===== src/rtl/mem_access_ctrl_if.sv =====
// Request/response handshake and RAM strobe bus for mem_access_ctrl.
// The master side is the datapath plus the RAM. The slave side is the controller.
interface mem_access_ctrl_if #(
    parameter int ADDR_W = 9,
    parameter int DATA_W = 32
);
    logic              req_valid;
    logic              req_ready;
    logic              req_write;
    logic [31:0]       req_addr;
    logic [DATA_W-1:0] req_wdata;

    logic              resp_valid;
    logic              resp_ready;
    logic [DATA_W-1:0] resp_rdata;
    logic              resp_err;

    logic              ram_read;
    logic              ram_write;
    logic [ADDR_W-1:0] ram_address;
    logic [DATA_W-1:0] ram_mdatain;
    logic [DATA_W-1:0] ram_data_output;

    modport master (
        output req_valid, req_write, req_addr, req_wdata, resp_ready, ram_data_output,
        input  req_ready, resp_valid, resp_rdata, resp_err,
               ram_read, ram_write, ram_address, ram_mdatain
    );

    modport slave (
        input  req_valid, req_write, req_addr, req_wdata, resp_ready, ram_data_output,
        output req_ready, resp_valid, resp_rdata, resp_err,
               ram_read, ram_write, ram_address, ram_mdatain
    );
endinterface


===== src/rtl/mem_access_ctrl.sv =====
// Single-outstanding RAM access controller: IDLE -> ACCESS (ACC_CYCLES strobe window) -> RESP.
// Optional MEM_RANGE_CHECK_EN: out-of-range word addresses skip the RAM and return resp_err=1.
module mem_access_ctrl #(
    parameter int ADDR_W     = 9,
    parameter int DATA_W     = 32,
    parameter int ACC_CYCLES = 2
) (
    input logic              Clock,
    input logic              Reset_n,
    mem_access_ctrl_if.slave bus
);
    localparam int CNT_W = $clog2(ACC_CYCLES) + 1;

    typedef enum logic [1:0] {
        ST_IDLE,
        ST_ACCESS,
        ST_RESP
    } state_e;

    state_e            state_q, state_d;
    logic [CNT_W-1:0]  cnt_q, cnt_d;
    logic [ADDR_W-1:0] addr_q, addr_d;
    logic [DATA_W-1:0] wdata_q, wdata_d;
    logic [DATA_W-1:0] rdata_q, rdata_d;
    logic              write_q, write_d;
    logic              ready_q, ready_d;
    logic              err_q, err_d;
    logic              out_of_range;

`ifdef MEM_RANGE_CHECK_EN
    assign out_of_range = |bus.req_addr[31:ADDR_W];
`else
    // Upper address bits are deliberately dropped: the RAM sees the truncated word address.
    logic unused_addr_hi;
    assign unused_addr_hi = |bus.req_addr[31:ADDR_W];
    assign out_of_range   = 1'b0;
`endif

    always_comb begin
        // NOTE: every next-state signal starts from its current value so no branch can infer a latch.
        state_d = state_q;
        cnt_d   = cnt_q;
        addr_d  = addr_q;
        wdata_d = wdata_q;
        rdata_d = rdata_q;
        write_d = write_q;
        ready_d = ready_q;
        err_d   = err_q;

        case (state_q)
            ST_IDLE: begin
                ready_d = 1'b1;
                if (ready_q && bus.req_valid) begin
                    addr_d  = bus.req_addr[ADDR_W-1:0];
                    wdata_d = bus.req_wdata;
                    write_d = bus.req_write;
                    ready_d = 1'b0;
                    if (out_of_range) begin
                        err_d   = 1'b1;
                        rdata_d = '0;
                        state_d = ST_RESP;
                    end else begin
                        err_d   = 1'b0;
                        cnt_d   = CNT_W'(ACC_CYCLES - 1);
                        state_d = ST_ACCESS;
                    end
                end
            end
            ST_ACCESS: begin
                if (cnt_q == '0) begin
                    rdata_d = write_q ? '0 : bus.ram_data_output;
                    state_d = ST_RESP;
                end else begin
                    cnt_d = cnt_q - 1'b1;
                end
            end
            ST_RESP: begin
                // A request arriving alongside resp_ready waits for IDLE; no bypass path.
                if (bus.resp_ready) begin
                    ready_d = 1'b1;
                    state_d = ST_IDLE;
                end
            end
            default: begin
                state_d = ST_IDLE;
            end
        endcase
    end

    always_ff @(posedge Clock or negedge Reset_n) begin
        if (!Reset_n) begin
            state_q <= ST_IDLE;
            cnt_q   <= '0;
            addr_q  <= '0;
            wdata_q <= '0;
            rdata_q <= '0;
            write_q <= 1'b0;
            ready_q <= 1'b0;
            err_q   <= 1'b0;
        end else begin
            // NOTE: non-blocking only, so every register samples pre-edge values of the others.
            state_q <= state_d;
            cnt_q   <= cnt_d;
            addr_q  <= addr_d;
            wdata_q <= wdata_d;
            rdata_q <= rdata_d;
            write_q <= write_d;
            ready_q <= ready_d;
            err_q   <= err_d;
        end
    end

    // Strobes and resp_valid decode straight from state so an async reset drops them at once.
    assign bus.req_ready   = ready_q;
    assign bus.resp_valid  = (state_q == ST_RESP);
    assign bus.resp_rdata  = rdata_q;
    assign bus.resp_err    = err_q;
    assign bus.ram_read    = (state_q == ST_ACCESS) && !write_q;
    assign bus.ram_write   = (state_q == ST_ACCESS) && write_q;
    assign bus.ram_address = addr_q;
    assign bus.ram_mdatain = wdata_q;
endmodule

===== src/flat_wrapper.sv =====
// flat-port wrapper written by rule: the top's interface ports become plain ports
module mem_access_ctrl_flat 
#(
    parameter int ADDR_W     = 9,
    parameter int DATA_W     = 32,
    parameter int ACC_CYCLES = 2
)
  (Clock, Reset_n, bus_req_valid, bus_req_write, bus_req_addr, bus_req_wdata, bus_resp_ready, bus_ram_data_output, bus_req_ready, bus_resp_valid, bus_resp_rdata, bus_resp_err, bus_ram_read, bus_ram_write, bus_ram_address, bus_ram_mdatain);
  mem_access_ctrl_if #(.ADDR_W(ADDR_W), .DATA_W(DATA_W)) bus_i ();
  input logic Clock;
  input logic Reset_n;
  input wire logic [$bits(bus_i.req_valid)-1:0] bus_req_valid;
  input wire logic [$bits(bus_i.req_write)-1:0] bus_req_write;
  input wire logic [$bits(bus_i.req_addr)-1:0] bus_req_addr;
  input wire logic [$bits(bus_i.req_wdata)-1:0] bus_req_wdata;
  input wire logic [$bits(bus_i.resp_ready)-1:0] bus_resp_ready;
  input wire logic [$bits(bus_i.ram_data_output)-1:0] bus_ram_data_output;
  output wire logic [$bits(bus_i.req_ready)-1:0] bus_req_ready;
  output wire logic [$bits(bus_i.resp_valid)-1:0] bus_resp_valid;
  output wire logic [$bits(bus_i.resp_rdata)-1:0] bus_resp_rdata;
  output wire logic [$bits(bus_i.resp_err)-1:0] bus_resp_err;
  output wire logic [$bits(bus_i.ram_read)-1:0] bus_ram_read;
  output wire logic [$bits(bus_i.ram_write)-1:0] bus_ram_write;
  output wire logic [$bits(bus_i.ram_address)-1:0] bus_ram_address;
  output wire logic [$bits(bus_i.ram_mdatain)-1:0] bus_ram_mdatain;
  assign bus_i.req_valid = bus_req_valid;
  assign bus_i.req_write = bus_req_write;
  assign bus_i.req_addr = bus_req_addr;
  assign bus_i.req_wdata = bus_req_wdata;
  assign bus_i.resp_ready = bus_resp_ready;
  assign bus_i.ram_data_output = bus_ram_data_output;
  assign bus_req_ready = bus_i.req_ready;
  assign bus_resp_valid = bus_i.resp_valid;
  assign bus_resp_rdata = bus_i.resp_rdata;
  assign bus_resp_err = bus_i.resp_err;
  assign bus_ram_read = bus_i.ram_read;
  assign bus_ram_write = bus_i.ram_write;
  assign bus_ram_address = bus_i.ram_address;
  assign bus_ram_mdatain = bus_i.ram_mdatain;
  mem_access_ctrl #(.ADDR_W(ADDR_W), .DATA_W(DATA_W), .ACC_CYCLES(ACC_CYCLES)) u_core (.Clock(Clock), .Reset_n(Reset_n), .bus(bus_i));
endmodule

===== config.mk =====
export PLATFORM = asap7
export DESIGN_NAME = mem_access_ctrl_flat
export DESIGN_NICKNAME = d
export VERILOG_FILES = /design/src/rtl/mem_access_ctrl_if.sv /design/src/rtl/mem_access_ctrl.sv /design/src/flat_wrapper.sv
export SDC_FILE = /design/constraint.sdc
export NUM_CORES = 1
export LEC_CHECK = 0
export BUFFER_PORTS_ARGS = -buffer_cell BUFx2_ASAP7_75t_R
export CAP_MARGIN = 10
export CORE_ASPECT_RATIO = 0.8
export CORE_UTILIZATION = 30
export CORNER = BC
export CTS_CLUSTER_SIZE = 24
export DETAILED_ROUTE_END_ITERATION = 16
export PLACE_DENSITY = 0.64
export SLEW_MARGIN = 25
export SYNTH_ARGS = -nofsm -noshare
export SYNTH_HDL_FRONTEND = slang
export SYNTH_SLANG_ARGS = --single-unit

===== constraint.sdc =====
# times in ps, capacitances in fF
create_clock -name Clock -period 340 [get_ports Clock]
set_input_delay 51 -clock Clock [delete_from_list [all_inputs] [get_ports Clock]]
set_output_delay 51 -clock Clock [all_outputs]
set_load 0.5 [all_outputs]

===== asap7_excerpts/config.mk =====
# Some lines of asap7/config.mk
# A value set with ?= is a default, which the design's own settings replace.
export DONT_USE_CELLS          = *x1p*_ASAP7* *xp*_ASAP7*
export DONT_USE_CELLS          += SDF* ICG*
export PLACE_DENSITY ?= 0.60
export MIN_ROUTING_LAYER       ?= M2
export MIN_CLK_ROUTING_LAYER   ?= M4
export MAX_ROUTING_LAYER       ?= M7

===== asap7_excerpts/tech.lef =====
# Some lines of asap7/lef/asap7_tech_1x_201209.lef
LAYER M1
  TYPE ROUTING ;
  DIRECTION VERTICAL ;
  PITCH 0.036 ;
  WIDTH 0.018 ;
END M1
LAYER M2
  TYPE ROUTING ;
  DIRECTION HORIZONTAL ;
  WIDTH 0.018 ;
  PITCH 0.045 0.036 ;
END M2
LAYER M3
  TYPE ROUTING ;
  DIRECTION VERTICAL ;
  PITCH 0.036 ;
  WIDTH 0.018 ;
END M3
LAYER M4
  TYPE ROUTING ;
  DIRECTION HORIZONTAL ;
  PITCH 0.048 ;
  WIDTH 0.024 ;
END M4
LAYER M5
  TYPE ROUTING ;
  DIRECTION VERTICAL ;
  PITCH 0.048 ;
  WIDTH 0.024 ;
END M5
LAYER M6
  TYPE ROUTING ;
  DIRECTION HORIZONTAL ;
  PITCH 0.064 ;
  WIDTH 0.032 ;
END M6
LAYER M7
  TYPE ROUTING ;
  DIRECTION VERTICAL ;
  PITCH 0.064 ;
  WIDTH 0.032 ;
  TYPE ROUTING ;
  DIRECTION VERTICAL ;
END M7
# Some lines of asap7/lef/asap7sc7p5t_28_R_1x_220121a.lef
SITE asap7sc7p5t
  CLASS CORE ;
  SIZE 0.054 BY 0.270 ;
END asap7sc7p5t

===== asap7_excerpts/setRC.tcl =====
# Some lines of asap7/setRC.tcl
# kohm/um and fF/um, for estimates until the routed wires are extracted.
set_layer_rc -layer M2 -resistance 4.62311E-02 -capacitance 1.84542E-01
set_layer_rc -layer M3 -resistance 3.63251E-02 -capacitance 1.53955E-01
set_layer_rc -layer M4 -resistance 2.03083E-02 -capacitance 1.89434E-01
set_layer_rc -layer M5 -resistance 1.93005E-02 -capacitance 1.71593E-01
set_layer_rc -layer M6 -resistance 1.18619E-02 -capacitance 1.76146E-01
set_layer_rc -layer M7 -resistance 1.25311E-02 -capacitance 1.47030E-01
set_wire_rc -signal -resistance 3.23151E-02 -capacitance 1.73323E-01
set_wire_rc -clock -resistance 5.13971E-02 -capacitance 1.44549E-01

===== asap7_excerpts/cells.lib =====
/* An excerpt, not the whole library; the values are those that the flow read. It holds, for a
   selection of cell families, the type with the most instances after synthesis of the first run.
   Some cells of the worst setup path after synthesis of the first run are included. Some of that
   path's arcs have their delay table, in full. All files have the units and conditions of the
   first. Other cells, attributes and tables are omitted. */
/* asap7/lib/NLDM/asap7sc7p5t_INVBUF_RVT_FF_nldm_220122.lib.gz */
library (asap7sc7p5t_INVBUF_RVT_FF_nldm_211120) {
  delay_model : table_lookup;
  capacitive_load_unit (1,ff);
  leakage_power_unit : "1pW";
  time_unit : "1ps";
  voltage_unit : "1V";
  input_threshold_pct_fall : 50;
  input_threshold_pct_rise : 50;
  nom_temperature : 0;
  nom_voltage : 0.77;
  output_threshold_pct_fall : 50;
  output_threshold_pct_rise : 50;
  slew_lower_threshold_pct_fall : 10;
  slew_lower_threshold_pct_rise : 10;
  slew_upper_threshold_pct_fall : 90;
  slew_upper_threshold_pct_rise : 90;
  operating_conditions (PVT_0P77V_0C) {
    process : 1;
    temperature : 0;
    voltage : 0.77;
  }
  lu_table_template (delay_template_7x7_x1) {
    variable_1 : input_net_transition;
    variable_2 : total_output_net_capacitance;
  }
  cell (BUFx3_ASAP7_75t_R) {
    area : 0.08748;
    pin (Y) {
      direction : output;
      function : "A";
      timing () {
        related_pin : "A";
        timing_sense : positive_unate;
        timing_type : combinational;
        cell_rise (delay_template_7x7_x1) {
          index_1 ("5, 10, 20, 40, 80, 160, 320");
          index_2 ("1.44, 2.88, 5.76, 11.52, 23.04, 46.08, 92.16");
          values ( \
            "11.5991, 13.2707, 16.1685, 21.4832, 31.7658, 52.1587, 92.8633", \
            "13.1278, 14.7776, 17.6644, 22.9715, 33.2555, 53.6453, 94.3518", \
            "15.8255, 17.495, 20.3944, 25.6585, 35.9459, 56.3511, 97.0527", \
            "19.397, 21.1285, 24.0605, 29.4169, 39.6587, 60.0748, 100.767", \
            "24.01, 25.8579, 28.8689, 34.2457, 44.549, 64.9698, 105.804", \
            "29.7434, 31.8028, 35.0564, 40.4207, 50.6544, 71.1613, 111.883", \
            "36.184, 38.5544, 42.1955, 48.0169, 58.3653, 78.6883, 119.356" \
          );
        }
      }
    }
    pin (A) {
      direction : input;
      capacitance : 0.693513;
      rise_capacitance : 0.693366;
      fall_capacitance : 0.693513;
    }
  }
  cell (INVx1_ASAP7_75t_R) {
    area : 0.04374;
    leakage_power () {
      value : 32.6162;
    }
    pin (Y) {
      direction : output;
      function : "!A";
    }
    pin (A) {
      direction : input;
      capacitance : 0.683716;
      rise_capacitance : 0.683678;
      fall_capacitance : 0.683716;
    }
  }
}
/* asap7/lib/NLDM/asap7sc7p5t_SIMPLE_RVT_FF_nldm_211120.lib.gz */
library (asap7sc7p5t_SIMPLE_RVT_FF_nldm_250407) {
  cell (AND5x1_ASAP7_75t_R) {
    area : 0.11664;
    cell_leakage_power : 56.8964;
    leakage_power () {
      value : 56.8964;
    }
    pin (Y) {
      direction : output;
      function : "(A * B * C * D * E)";
    }
    pin (A) {
      direction : input;
      capacitance : 0.565781;
      rise_capacitance : 0.563914;
      fall_capacitance : 0.565781;
    }
    pin (B) {
      direction : input;
      capacitance : 0.521039;
      rise_capacitance : 0.521039;
      fall_capacitance : 0.510908;
    }
    pin (C) {
      direction : input;
      capacitance : 0.519626;
      rise_capacitance : 0.519626;
      fall_capacitance : 0.508592;
    }
    pin (D) {
      direction : input;
      capacitance : 0.519304;
      rise_capacitance : 0.519304;
      fall_capacitance : 0.507665;
    }
    pin (E) {
      direction : input;
      capacitance : 0.560405;
      rise_capacitance : 0.560405;
      fall_capacitance : 0.547897;
    }
  }
}
/* asap7/lib/NLDM/asap7sc7p5t_SEQ_RVT_FF_nldm_220123.lib */
library (asap7sc7p5t_SEQ_RVT_FF_nldm_220123) {
  lu_table_template (delay_template_7x7) {
    variable_1 : input_net_transition;
    variable_2 : total_output_net_capacitance;
  }
  cell (DFFASRHQNx1_ASAP7_75t_R) {
    area : 0.37908;
    leakage_power () {
      value : 190.671;
    }
    pin (QN) {
      direction : output;
      function : "IQN";
      timing () {
        related_pin : "CLK";
        timing_sense : non_unate;
        timing_type : rising_edge;
        cell_fall (delay_template_7x7) {
          index_1 ("5, 10, 20, 40, 80, 160, 320");
          index_2 ("0.72, 1.44, 2.88, 5.76, 11.52, 23.04, 46.08");
          values ( \
            "36.5224, 40.4407, 46.7566, 56.3899, 71.9257, 99.6584, 153.253", \
            "38.0546, 41.9779, 48.2945, 57.9249, 73.4601, 101.169, 154.744", \
            "40.8568, 44.7739, 51.0991, 60.73, 76.2625, 103.966, 157.508", \
            "45.0069, 48.9207, 55.2367, 64.8754, 80.4174, 108.155, 161.747", \
            "50.5199, 54.4289, 60.7485, 70.3828, 85.9414, 113.695, 167.257", \
            "57.7569, 61.6462, 67.9493, 77.5765, 93.1119, 120.851, 174.49", \
            "66.8251, 70.6945, 76.9778, 86.5942, 102.135, 129.85, 183.41" \
          );
        }
      }
    }
    pin (CLK) {
      direction : input;
      capacitance : 0.503152;
      rise_capacitance : 0.503152;
      fall_capacitance : 0.502958;
    }
    pin (D) {
      direction : input;
      capacitance : 0.623429;
      rise_capacitance : 0.623429;
      fall_capacitance : 0.620511;
    }
    pin (RESETN) {
      direction : input;
      capacitance : 0.802909;
      rise_capacitance : 0.802909;
      fall_capacitance : 0.800303;
    }
    pin (SETN) {
      direction : input;
      capacitance : 1.16446;
      rise_capacitance : 1.16211;
      fall_capacitance : 1.16446;
    }
    ff (IQN,IQNN) {
      clear : "!SETN";
      clocked_on : "CLK";
      next_state : "!D";
      preset : "!RESETN";
    }
  }
}

Word-level counts from Yosys, hierarchy flattened
Cells that the tools add are included.
{"block": "word_totals", "reg_bits": 79, "latch_bits": 0, "mem_bits_rw": 0, "romBits": 0, "inputBits": 101, "output_inout_bits": 78, "elab_cells": 37, "memories": 0}
{"block": "op_classes", "n_addsub": 1, "multipliers": 0, "div": 0, "order_cmp": 0, "n_eq_ne": 6, "shifts": 0, "mux": 10, "n_bitwise": 0, "reduce_logical": 13}
{"cell": "$mux W32", "count": 1}
{"cell": "$mux W2", "count": 4}
{"cell": "$pmux W2 S3", "count": 1}
{"cell": "$reduce_and A2 Y1", "count": 3}
{"cell": "$reduce_and A3 Y1", "count": 2}
{"cell": "$logic_not A2 Y1", "count": 2}
{"cell": "$ne A2 B1 Y1 const B", "count": 2}
{"cell": "$ne A2 B2 Y1 const B", "count": 2}
{"cell": "$pmux W2 S2", "count": 1}
{"cell": "$reduce_bool A2 Y1", "count": 2}
{"cell": "$logic_and A1 B1 Y1", "count": 3}
{"cell": "$eq A2 B1 Y1 const B", "count": 1}
{"cell": "$eq A2 B2 Y1 const B", "count": 1}
{"cell": "$mux W1", "count": 2}
{"cell": "$pmux W1 S2", "count": 1}
{"cell": "$sub A2 B1 Y2 const B", "count": 1}
{"cell": "$logic_not A1 Y1", "count": 1}

Longest topological paths before layout
Gate-level depths: netlist of the first run.
{"block": "logic_depth", "word_depth": 3, "depth_mapped": 6, "mapped_depth_nobuf": 3}

Worst setup path before layout of the first run
No wires, ideal clock.
{"block": "synth_timing", "path_kind": "reg2out", "from": "register u_core.state_q[0]", "to": "output bus_ram_read", "t_arrival_ps": 107.3, "t_required_ps": 289.0, "slack_ps": 181.7, "stages_incl_launch_ff": 5, "path_buffers": 2, "path_cell_list": "DFFASRHQNx1 -> INVx1 -> BUFx3 -> BUFx3 -> AND3x1"}
{"block": "synth_via", "elab_chain_cells": 2}
{"item": "start: declaration", "line_no": "mem_access_ctrl.sv:20", "rtl": "state_e state_q, state_d;"}
{"item": "start signal: assignment", "line_no": "mem_access_ctrl.sv:102", "rtl": "state_q <= state_d;"}
{"item": "$eq A2 B1 Y1", "line_no": "mem_access_ctrl.sv:118", "rtl": "assign bus.ram_read = (state_q == ST_ACCESS) && !write_q;"}
{"item": "$logic_and A1 B1 Y1", "line_no": "mem_access_ctrl.sv:118"}
{"item": "end: declaration", "line_no": "flat_wrapper.sv:22", "rtl": "output wire logic [$bits(bus_i.ram_read)-1:0] bus_ram_read;"}
No other way between the ends.

Worst setup path after layout of the first run
{"block": "layout_timing", "from": "register u_core.state_q[1]", "to": "output bus_ram_write"}
{"block": "layout_via", "elab_chain_cells": 2}
{"item": "$eq A2 B1 Y1", "line_no": "mem_access_ctrl.sv:119", "rtl": "assign bus.ram_write = (state_q == ST_ACCESS) && write_q;"}
{"item": "$logic_and A1 B1 Y1", "line_no": "mem_access_ctrl.sv:119"}
{"item": "end: declaration", "line_no": "flat_wrapper.sv:23", "rtl": "output wire logic [$bits(bus_i.ram_write)-1:0] bus_ram_write;"}
No other way between the ends.

The excerpt's cells in the synthesized netlist of the first run
{"lib_cell": "INVx1", "count": 80, "total_area_um2": 3.499}
{"lib_cell": "DFFASRHQNx1", "count": 79, "total_area_um2": 29.947}
{"lib_cell": "AND5x1", "count": 75, "total_area_um2": 8.748}
{"lib_cell": "BUFx3", "count": 2, "total_area_um2": 0.175}
{"lib_cell": "types not in the excerpt (19)", "count": 132, "total_area_um2": 12.743}
{"lib_cell": "total", "count": 368, "total_area_um2": 55.112}

Worst setup path after synthesis of the first run, arc by arc
No wires, ideal clock.
{"block": "synth_launch", "path_kind": "reg2out", "launch_clk_at_ps": 0.0}
{"lib_cell": "DFFASRHQNx1", "pins": "CLK->QN", "edges": "rise->fall", "input_slew_ps": 0.0, "load_cap_fF": 1.87, "arc_delay_ps": 40.8, "t_out_ps": 40.8}
{"lib_cell": "INVx1", "pins": "A->Y", "edges": "fall->rise", "input_slew_ps": 21.4, "load_cap_fF": 1.29, "arc_delay_ps": 11.2, "t_out_ps": 52.0}
{"lib_cell": "BUFx3", "pins": "A->Y", "edges": "rise->rise", "input_slew_ps": 13.5, "load_cap_fF": 5.58, "arc_delay_ps": 18.4, "t_out_ps": 70.5}
{"lib_cell": "BUFx3", "pins": "A->Y", "edges": "rise->rise", "input_slew_ps": 14.4, "load_cap_fF": 6.09, "arc_delay_ps": 19.2, "t_out_ps": 89.6}
{"lib_cell": "AND3x1", "pins": "C->Y", "edges": "rise->rise", "input_slew_ps": 15.4, "load_cap_fF": 0.50, "arc_delay_ps": 17.7, "t_out_ps": 107.3}
{"block": "synth_capture", "t_arrival_ps": 107.3, "t_required_ps": 289.0, "slack_ps": 181.7}

==> results.ini, run 1 <==
[place]
hpwl_um = 965.5
gp_congestion = 0.5225
io_buffer_count = 154
dpl_cell_area_um2 = 69.02

[global_route]
overflow = 0
grt_pass1_wl_um = 2220
grt_max_degree = 82
grt_pass1_vias = 4309
grt_usage_pct = 7.170

[route]
drc = 0
first_pass_iters = 3
post_drt_wl_per_cell_um = 2.115
wl_m3_um = 626
vias_per_cell = 6.921
drtAntennaViolNets = 0
wirelength_um = 1421
drt_iter0_markers = 140
via_count = 4651
route.m4.wl_um = 192
drt-m2-wl_um = 537

[floorplan]
chipHeight_um = 14.12
die_area_um2 = 242.2
pin_count = 179
die_w_um = 17.15
core_area_um2 = 179.6
rows = 44
initial_core_util_pct = 30.68

[timing]
slew_viol_final = 0
tightestPinTransition_ps = 154.6
tns_ps = 0
fin_crit_ps = 264.6
skew_ps = 3.073
rsz0062_at_grt = no
fin_crit_sh_pct = 77.83
setup_viol = 0
hold_viol_final = 0
slew-limit-headroom_pct = 51.70
clock.fmax_ghz = 3.779
hold_slack_ps = 15.17

[worst_hold_path]
min_path_type = input pin to async pin

[setup_path]
critPathKind = register to output pin
start_kind = register
critical_path_required_ps = 289
rrSetupSlack_ps = 130
cp_max_fo = 81
arrival_ps = 214
cp-end-kind = output pin

[finish]
final_area_um2 = 71.02
final_layout_size_suffix_gt1_share_pct = 38.36
syn2layout_area_growth_pct = 28.86
nets = 680
antenna_cells = 0

[synth]
synth.ff_latch_count = 79
synth_flop_cell = DFFASRHQNx1
syn_inst = 368
synth_area_per_cell_um2 = 0.1498
syn-cell-area_um2 = 55.11
ys_types = 23
async_reset_ff_share_pct = 100.0
synthTopCellsByArea = DFFASRHQNx1, AND5x1, AO21x2
yosysWarnings = 1
ys_seq_area_share_pct = 54.34
synth_top_area_cell = DFFASRHQNx1
synth.top_cell.area_share_pct = 54.34

[power]
internal-power_uw = 1040
powerDensity_nw_per_um2 = 23010
combPwrFrac_pct = 48.7
peakVddDrop_mv = 4.064
power_frac_seq_pct = 36.8
p_sw_uw = 593.7
switching_share_pct = 36.33
pwr-share-clk_pct = 14.6
cellLeakagePower_uw = 0.02990
power_uw = 1634

[clock_network]
cts_tree = built
holdBufCountCts = 0
post-cts-setup-buffer-count = 0
htree_levels = 3
cts_inserted_buffers = 9
insertion_delay_ps = 48
root_buffer = BUFx4
clkSinkCount = 79
clockBufferDepth = 2
cts_resized = 0
cts.clk_slew.worst_paths_ps = 20

[job]
drv_cap = 0

[run_status]
status = completed

-- layout make-up --
cell class | count | area [um2]
multi-input combinational | 165 | 17.35
tap | 88 | 2.566
clock inverter | 5 | 0.6707
sequential | 79 | 29.95
timing repair buffer | 163 | 12.07
fill | 904 | 108.6
tie | 80 | 3.499
inverter | 81 | 3.587
clock buffer | 11 | 1.327
-- power groups by stage --
stage	combinational (uW)	sequential, uW	clock (uW)
after detailed placement	790	612	0
after CTS	795	601	246
after global placement	784	610	0
after floorplan	609	607	0
final	795	601	238
after global routing	836	608	258
-- worst paths after layout --
kind	from	endpoint	depth (start not counted)
max	u_core.state_q[1]	bus_ram_write	3
min	Reset_n	u_core.bus.resp_rdata[7]	2
max reg2reg	u_core.bus.req_ready	u_core.bus.ram_address[6]	4
min reg2reg	u_core.bus.ram_mdatain[20]	u_core.bus.ram_mdatain[20]	1
max in group asynchronous	Reset_n	u_core.bus.ram_mdatain[6]	2
min in group Clock	bus_resp_ready	u_core.state_q[1]	3
-- sequential cells by signal (all words and copies together) (netlist names) --
register and flops:
u_core.bus.ram_mdatain 32, u_core.bus.resp_rdata 32, u_core.bus.ram_address 9, u_core.cnt_q 2, u_core.state_q 2, u_core.bus.req_ready 1, u_core.write_q 1
-- per-layer routing --
layer	GRT usage, %	part of all wire (%)	vias up
M3	12.92	44	402
M5	2.209	4.5	0
M6	0	0	0
M1	-	-	1640
M7	0	0	-
M2	15.74	38	2528
M4	4.524	14	81
-- cell usage in the layout (no fill, tap or decap) --
| cell | count |
|---|---|
| TIELOx1 | 1 |
| AOI21x1 | 1 |
| INVx4 | 3 |
| BUFx2 | 154 |
| OR4x2 | 1 |
| AND4x1 | 1 |
| BUFx12 | 1 |
| OAI21x1 | 1 |
| OR4x1 | 1 |
| AO21x2 | 37 |
| CKINVDCx5p33 | 1 |
| AND5x1 | 75 |
| BUFx3 | 8 |
| BUFx6f | 1 |
| AND3x1 | 2 |
| BUFx8 | 1 |
| AO21x1 | 36 |
| AND2x2 | 2 |
| INVx5 | 1 |
| INVx3 | 1 |
| OA211x2 | 1 |
| BUFx4 | 9 |
| TIEHIx1 | 79 |
| NAND2x1 | 2 |
| DFFASRHQNx1 | 79 |
| INVx1 | 80 |
| OR3x1 | 2 |
| OA21x2 | 3 |
-- cell families (layout without fill, tap and decap cells) --
logic type | after synthesis | in the layout | share of synthesized area [%]
simple gates | 86 | 86 | 17.72
other cells | 2 | 80 | 0.1587
buf+inv | 122 | 260 | 14.02
compound gates | 79 | 79 | 13.76
flops | 79 | 79 | 54.34
-- Yosys cell counts (3+ instances only) --
cell	instances
AND5x1	75
INVx1	80
BUFx2	30
BUFx12f	4
BUFx6f	5
OA21x2	3
AO21x1	36
DFFASRHQNx1	79
AO21x2	37
-- metrics by stage --
step                setup slack, ps  utilization, %  cells
floorplan                     181.7               -    446
global route                  65.54           39.54    672
finish                        75.37           39.54    672
CTS                           73.99           39.54    672
detailed placement            130.2           38.43    656
global placement              129.9           38.43    656
-- worst max-delay path, stage by stage (launching register included) --
cell and delay [ps]:
DFFASRHQNx1 52, BUFx3 63, AND3x1 30, BUFx2 13
(Power assumes the default switching activity.)
==> run 2: changes to the inputs <==
clock period = 265 ps   (was 340 ps; I/O delays follow)
==> run 2 against run 1 <==
Against the previous run:
- global-route usage is essentially flat
- critical path depth stayed put
- power increased by 27%
- die area unchanged
- utilization shrank 0.14 points
- hold slack got worse by 7.0 ps
- register-to-register slack got worse by 65 ps
- non-clock buffer count up 1
- final cell count rose by 0.15%
- sequential share of layout area increased by 0.15 points
- count of clock-buffer cells in the layout is 1 higher
- first-iteration DRC count shrank 6.4%
- critical path type unchanged
- largest cell class unchanged
- highest routed layer unchanged
==> results.ini, run 2 (synthesis gave the netlist of run 1 again) <==
[finish]
fill_cells = 876
multi_input_area_um2 = 17.35
seq_area_um2 = 29.95
final_layout_size_suffix_gt1_share_pct = 38.46
nets = 681
layout_commonest_cell = BUFx2
finalNonFillerCells = 673
antenna_cells = 0
final_cell_mix = BUFx2, INVx1, DFFASRHQNx1, TIEHIx1, AND5x1
syn2layout_area_growth_pct = 28.41

[route]
vias_per_cell = 6.944
via_count = 4673
drc = 0
post_drt_wl_per_cell_um = 2.140
route.m4.wl_um = 184
first_pass_iters = 4
drt_iter0_markers = 131
wl_m3_um = 627
drtAntennaViolNets = 0
wirelength_um = 1440
drt-m2-wl_um = 559

[setup_path]
arrival_ps = 212
critPathKind = register to output pin
start_kind = register
critical_path_required_ps = 225
cp_max_fo = 81
cp-end-kind = output pin

[floorplan]
initial_core_util_pct = 30.68
die_area_um2 = 242.2
core_area_um2 = 179.6
chipHeight_um = 14.12
pin_count = 179
rows = 44
die_w_um = 17.15

[global_route]
grt_pass1_wl_um = 2241
grt_usage_pct = 7.210
grt_pass1_vias = 4317
overflow = 0
grt_max_degree = 82

[timing]
hold_viol_final = 0
rsz0062_at_grt = no
setup_viol = 0
skew_ps = 3.405
tns_ps = 0
slew_viol_final = 0
slew-limit-headroom_pct = 64.46
fin_crit_sh_pct = 95.15
clock.fmax_ghz = 3.966
fin_crit_ps = 252.1
tightestPinTransition_ps = 113.7

[place]
gp_congestion = 0.5346
placedCellCount = 657
hpwl_um = 989
io_buffer_count = 154

[clock_network]
cts.clk_slew.worst_paths_ps = 18
cts_tree = built
clockBufferDepth = 2
clkSinkCount = 79
cts_inserted_buffers = 9
insertion_delay_ps = 48
htree_levels = 3
root_buffer = BUFx4

[power]
peakVddDrop_mv = 6.483
powerDensity_nw_per_um2 = 29410
cellLeakagePower_uw = 0.02989

[worst_hold_path]
min_path_type = input pin to register

[run_status]
status = completed

[job]
drv_cap = 0

==> run 2: final timing paths <==
kind                                       startpoint                          to  slack [ps]  depth (start not counted)
setup / recovery                    u_core.state_q[1]               bus_ram_write          13                          3
hold / removal                         bus_resp_ready           u_core.state_q[1]           8                          3
setup reg to reg                    u_core.state_q[0]   u_core.bus.resp_rdata[17]          65                          3
hold reg to reg            u_core.bus.ram_mdatain[20]  u_core.bus.ram_mdatain[20]          41                          1
max in group asynchronous                     Reset_n   u_core.bus.resp_rdata[20]         174                          2
min in group asynchronous                     Reset_n    u_core.bus.resp_rdata[8]           9                          1
==> run 2: critical path: stages (launching register included) <==
cell	delay, ps
DFFASRHQNx1	51
BUFx4	58
AND3x1	28
BUFx2	13
==> run 2: routing by layer <==
metal	global-route usage, %	vias to the layer above	part of all wire, %
M7	0	-	0
M6	0	0	0
M5	2.466	0	4.8
M4	3.597	77	13
M3	12.49	407	44
M2	17.11	2547	39
M1	-	1642	-
==> run 2: what timing repair did <==
action                     in CTS  in global routing
setup endpoints to repair       0                  1
resized for setup               0                  1
hold buffers                    0                  0
setup buffers                   0                  0
==> run 2: cell type report <==
class,count,area share (%)
tap,88,3.626
sequential,79,42.32
timing repair buffer,164,17.20
clock buffer,12,1.834
tie,80,4.944
multi-input combinational,165,24.52
clock inverter,4,0.4944
inverter,81,5.068
==> run 2: power breakdown <==
group	leakage [uW]	switching (uW)	internal, uW	total [uW]
logic	0.0197	518	495	1010
registers	0.00888	75.5	706	782
clock network	0.00126	161	126	286
==> run 2: stage by stage <==
step                      total power (uW)  util (%)  setup WS [ps]  hold slack, ps  cell area (um2)
after floorplan                       1561         -          116.7           22.85            58.52
after CTS                             2093     39.39          11.38           5.713            70.76
after global routing                  2167     39.40          6.996           6.314            70.77
after global placement                1796     38.47          65.90           39.49            69.11
final                                 2082     39.40          12.85           8.168            70.77
after detailed placement              1807     38.47          66.00           39.41            69.11
==> run 3: changes to the inputs <==
CORE_ASPECT_RATIO = 0.75   (was 0.8)
RECOVER_POWER = 25   (was not set)
==> run 3 against run 2 <==
Against the previous run:
- wire length is 3.3% lower
- count of clock-buffer cells in the layout is 1 higher
- non-clock buffer count is 5 higher
- highest routed layer unchanged
- global-route usage is 0.22 points lower
- critical endpoint is now bus_ram_read
==> results.ini, run 3 (synthesis gave the netlist of run 1 again) <==
[clock_network]
clockBufferDepth = 2
cts_tree = built
htree_levels = 3
cts_resized = 0
root_buffer = BUFx4
cts.clk_slew.worst_paths_ps = 18
insertion_delay_ps = 47
cts_inserted_buffers = 9
clkSinkCount = 79

[floorplan]
chipHeight_um = 13.74
rows = 43
core_area_um2 = 181.2
die_w_um = 17.65
pin_count = 179
initial_core_util_pct = 30.42
die_area_um2 = 242.5

[timing]
setup_viol = 0
fin_crit_sh_pct = 86.11
slew-limit-headroom_pct = 56.17
rsz0062_at_grt = no
clock.fmax_ghz = 4.382
hold_viol_final = 0
slew_viol_final = 0
skew_ps = 2.227
tightestPinTransition_ps = 140.3
tns_ps = 0
fin_crit_ps = 228.2

[finish]
layout_commonest_cell = BUFx2
final_layout_size_suffix_gt1_share_pct = 38.88
final_cell_mix = BUFx2, INVx1, DFFASRHQNx1, TIEHIx1, AND5x1
final_area_um2 = 71.19
syn2layout_area_growth_pct = 29.18
nets = 686
antenna_cells = 0

[setup_path]
cp-end-kind = output pin
start_kind = register
cp_max_fo = 63
rrSetupSlack_ps = 61
r2r_cells = 3
critical_path_required_ps = 225
max_stage_delay_ps = 56
critPathKind = register to output pin
slowest_stage = DFFASRHQNx1
arrival_ps = 188
crit_chain = BUFx6f, AND3x1, BUFx2

[route]
drc = 0
via_count = 4537
post_drt_wl_per_cell_um = 2.062
vias_per_cell = 6.721
first_pass_iters = 4
drtAntennaViolNets = 0
wirelength_um = 1392
drt_iter0_markers = 106

[global_route]
grt_max_degree = 64
grt_pass1_vias = 4393
grt_pass1_wl_um = 2189
grt_usage_pct = 6.989
overflow = 0

[place]
gp_congestion = 0.5418
dpl_cell_area_um2 = 69.28
io_buffer_count = 154
hpwl_um = 962.8

[job]
drv_cap = 0

[power]
peakVddDrop_mv = 7.670
cellLeakagePower_uw = 0.03034
powerDensity_nw_per_um2 = 29550

[run_status]
status = completed

[worst_hold_path]
min_path_type = input pin to register
min_delay_path_depth = 3

run 3: power breakdown:
group	total, uW	internal, uW	switching (uW)	leakage, uW
combinational	1010	499	514	0.0200
sequential	781	707	73.8	0.00888
clock	310	157	153	0.00144
run 3: final cells by class:
cell class                      instances  area (um2)
Tap cell                               86       2.508
Inverter                               81       3.587
Multi-Input combinational cell        165       17.35
Fill cell                             904       110.0
Sequential cell                        79       29.95
Clock buffer                           13       1.633
Tie cell                               80       3.499
Clock inverter                          2      0.1458
Timing Repair Buffer                  169       12.52
run 3: stage by stage:
| stage | utilization (%) | total power [uW] | instances | hold slack [ps] | setup WS [ps] |
|---|---|---|---|---|---|
| 3_3_place_gp | 38.24 | 1796 | 657 | 39.92 | 67.65 |
| 3_5_place_dp | 38.24 | 1807 | 657 | 39.36 | 67.61 |
| 2_1_floorplan | - | 1561 | 446 | 22.85 | 116.7 |
| 6_report | 39.29 | 2104 | 675 | 6.995 | 36.80 |
| 5_1_grt | 39.29 | 2192 | 675 | 4.356 | 28.34 |
| 4_1_cts | 39.34 | 2119 | 675 | 4.598 | 36.04 |
run 3: per-layer routing:
metal	wire length [um]	vias to the layer above	track usage, %
M7	0	-	0
M6	0	0	0
M5	70	0	2.670
M4	184	95	3.995
M3	630	351	12.68
M2	506	2440	15.35
M1	-	1651	-
run 3: final timing paths:
check                                                  end                       start
worst max-delay path                          bus_ram_read           u_core.state_q[1]
worst min-delay path                     u_core.state_q[1]              bus_resp_ready
worst max register to register   u_core.bus.resp_rdata[24]           u_core.state_q[0]
worst min register to register  u_core.bus.ram_mdatain[20]  u_core.bus.ram_mdatain[20]
max in group asynchronous        u_core.bus.resp_rdata[10]                     Reset_n
min in group asynchronous        u_core.bus.ram_mdatain[2]                     Reset_n
run 3: repair_timing:
| action | CTS | global route |
|---|---|---|
| setup buffers | 0 | 0 |
| hold buffers | 3 | 0 |
| hold endpoints to repair | 8 | 0 |
run 3: worst max-delay path: cells and delay by family, from the launching register on:
kind,cells,cell delay (ps)
buffers and inverters,2,45
flip-flops,1,56
AND/OR/NAND/NOR,1,25
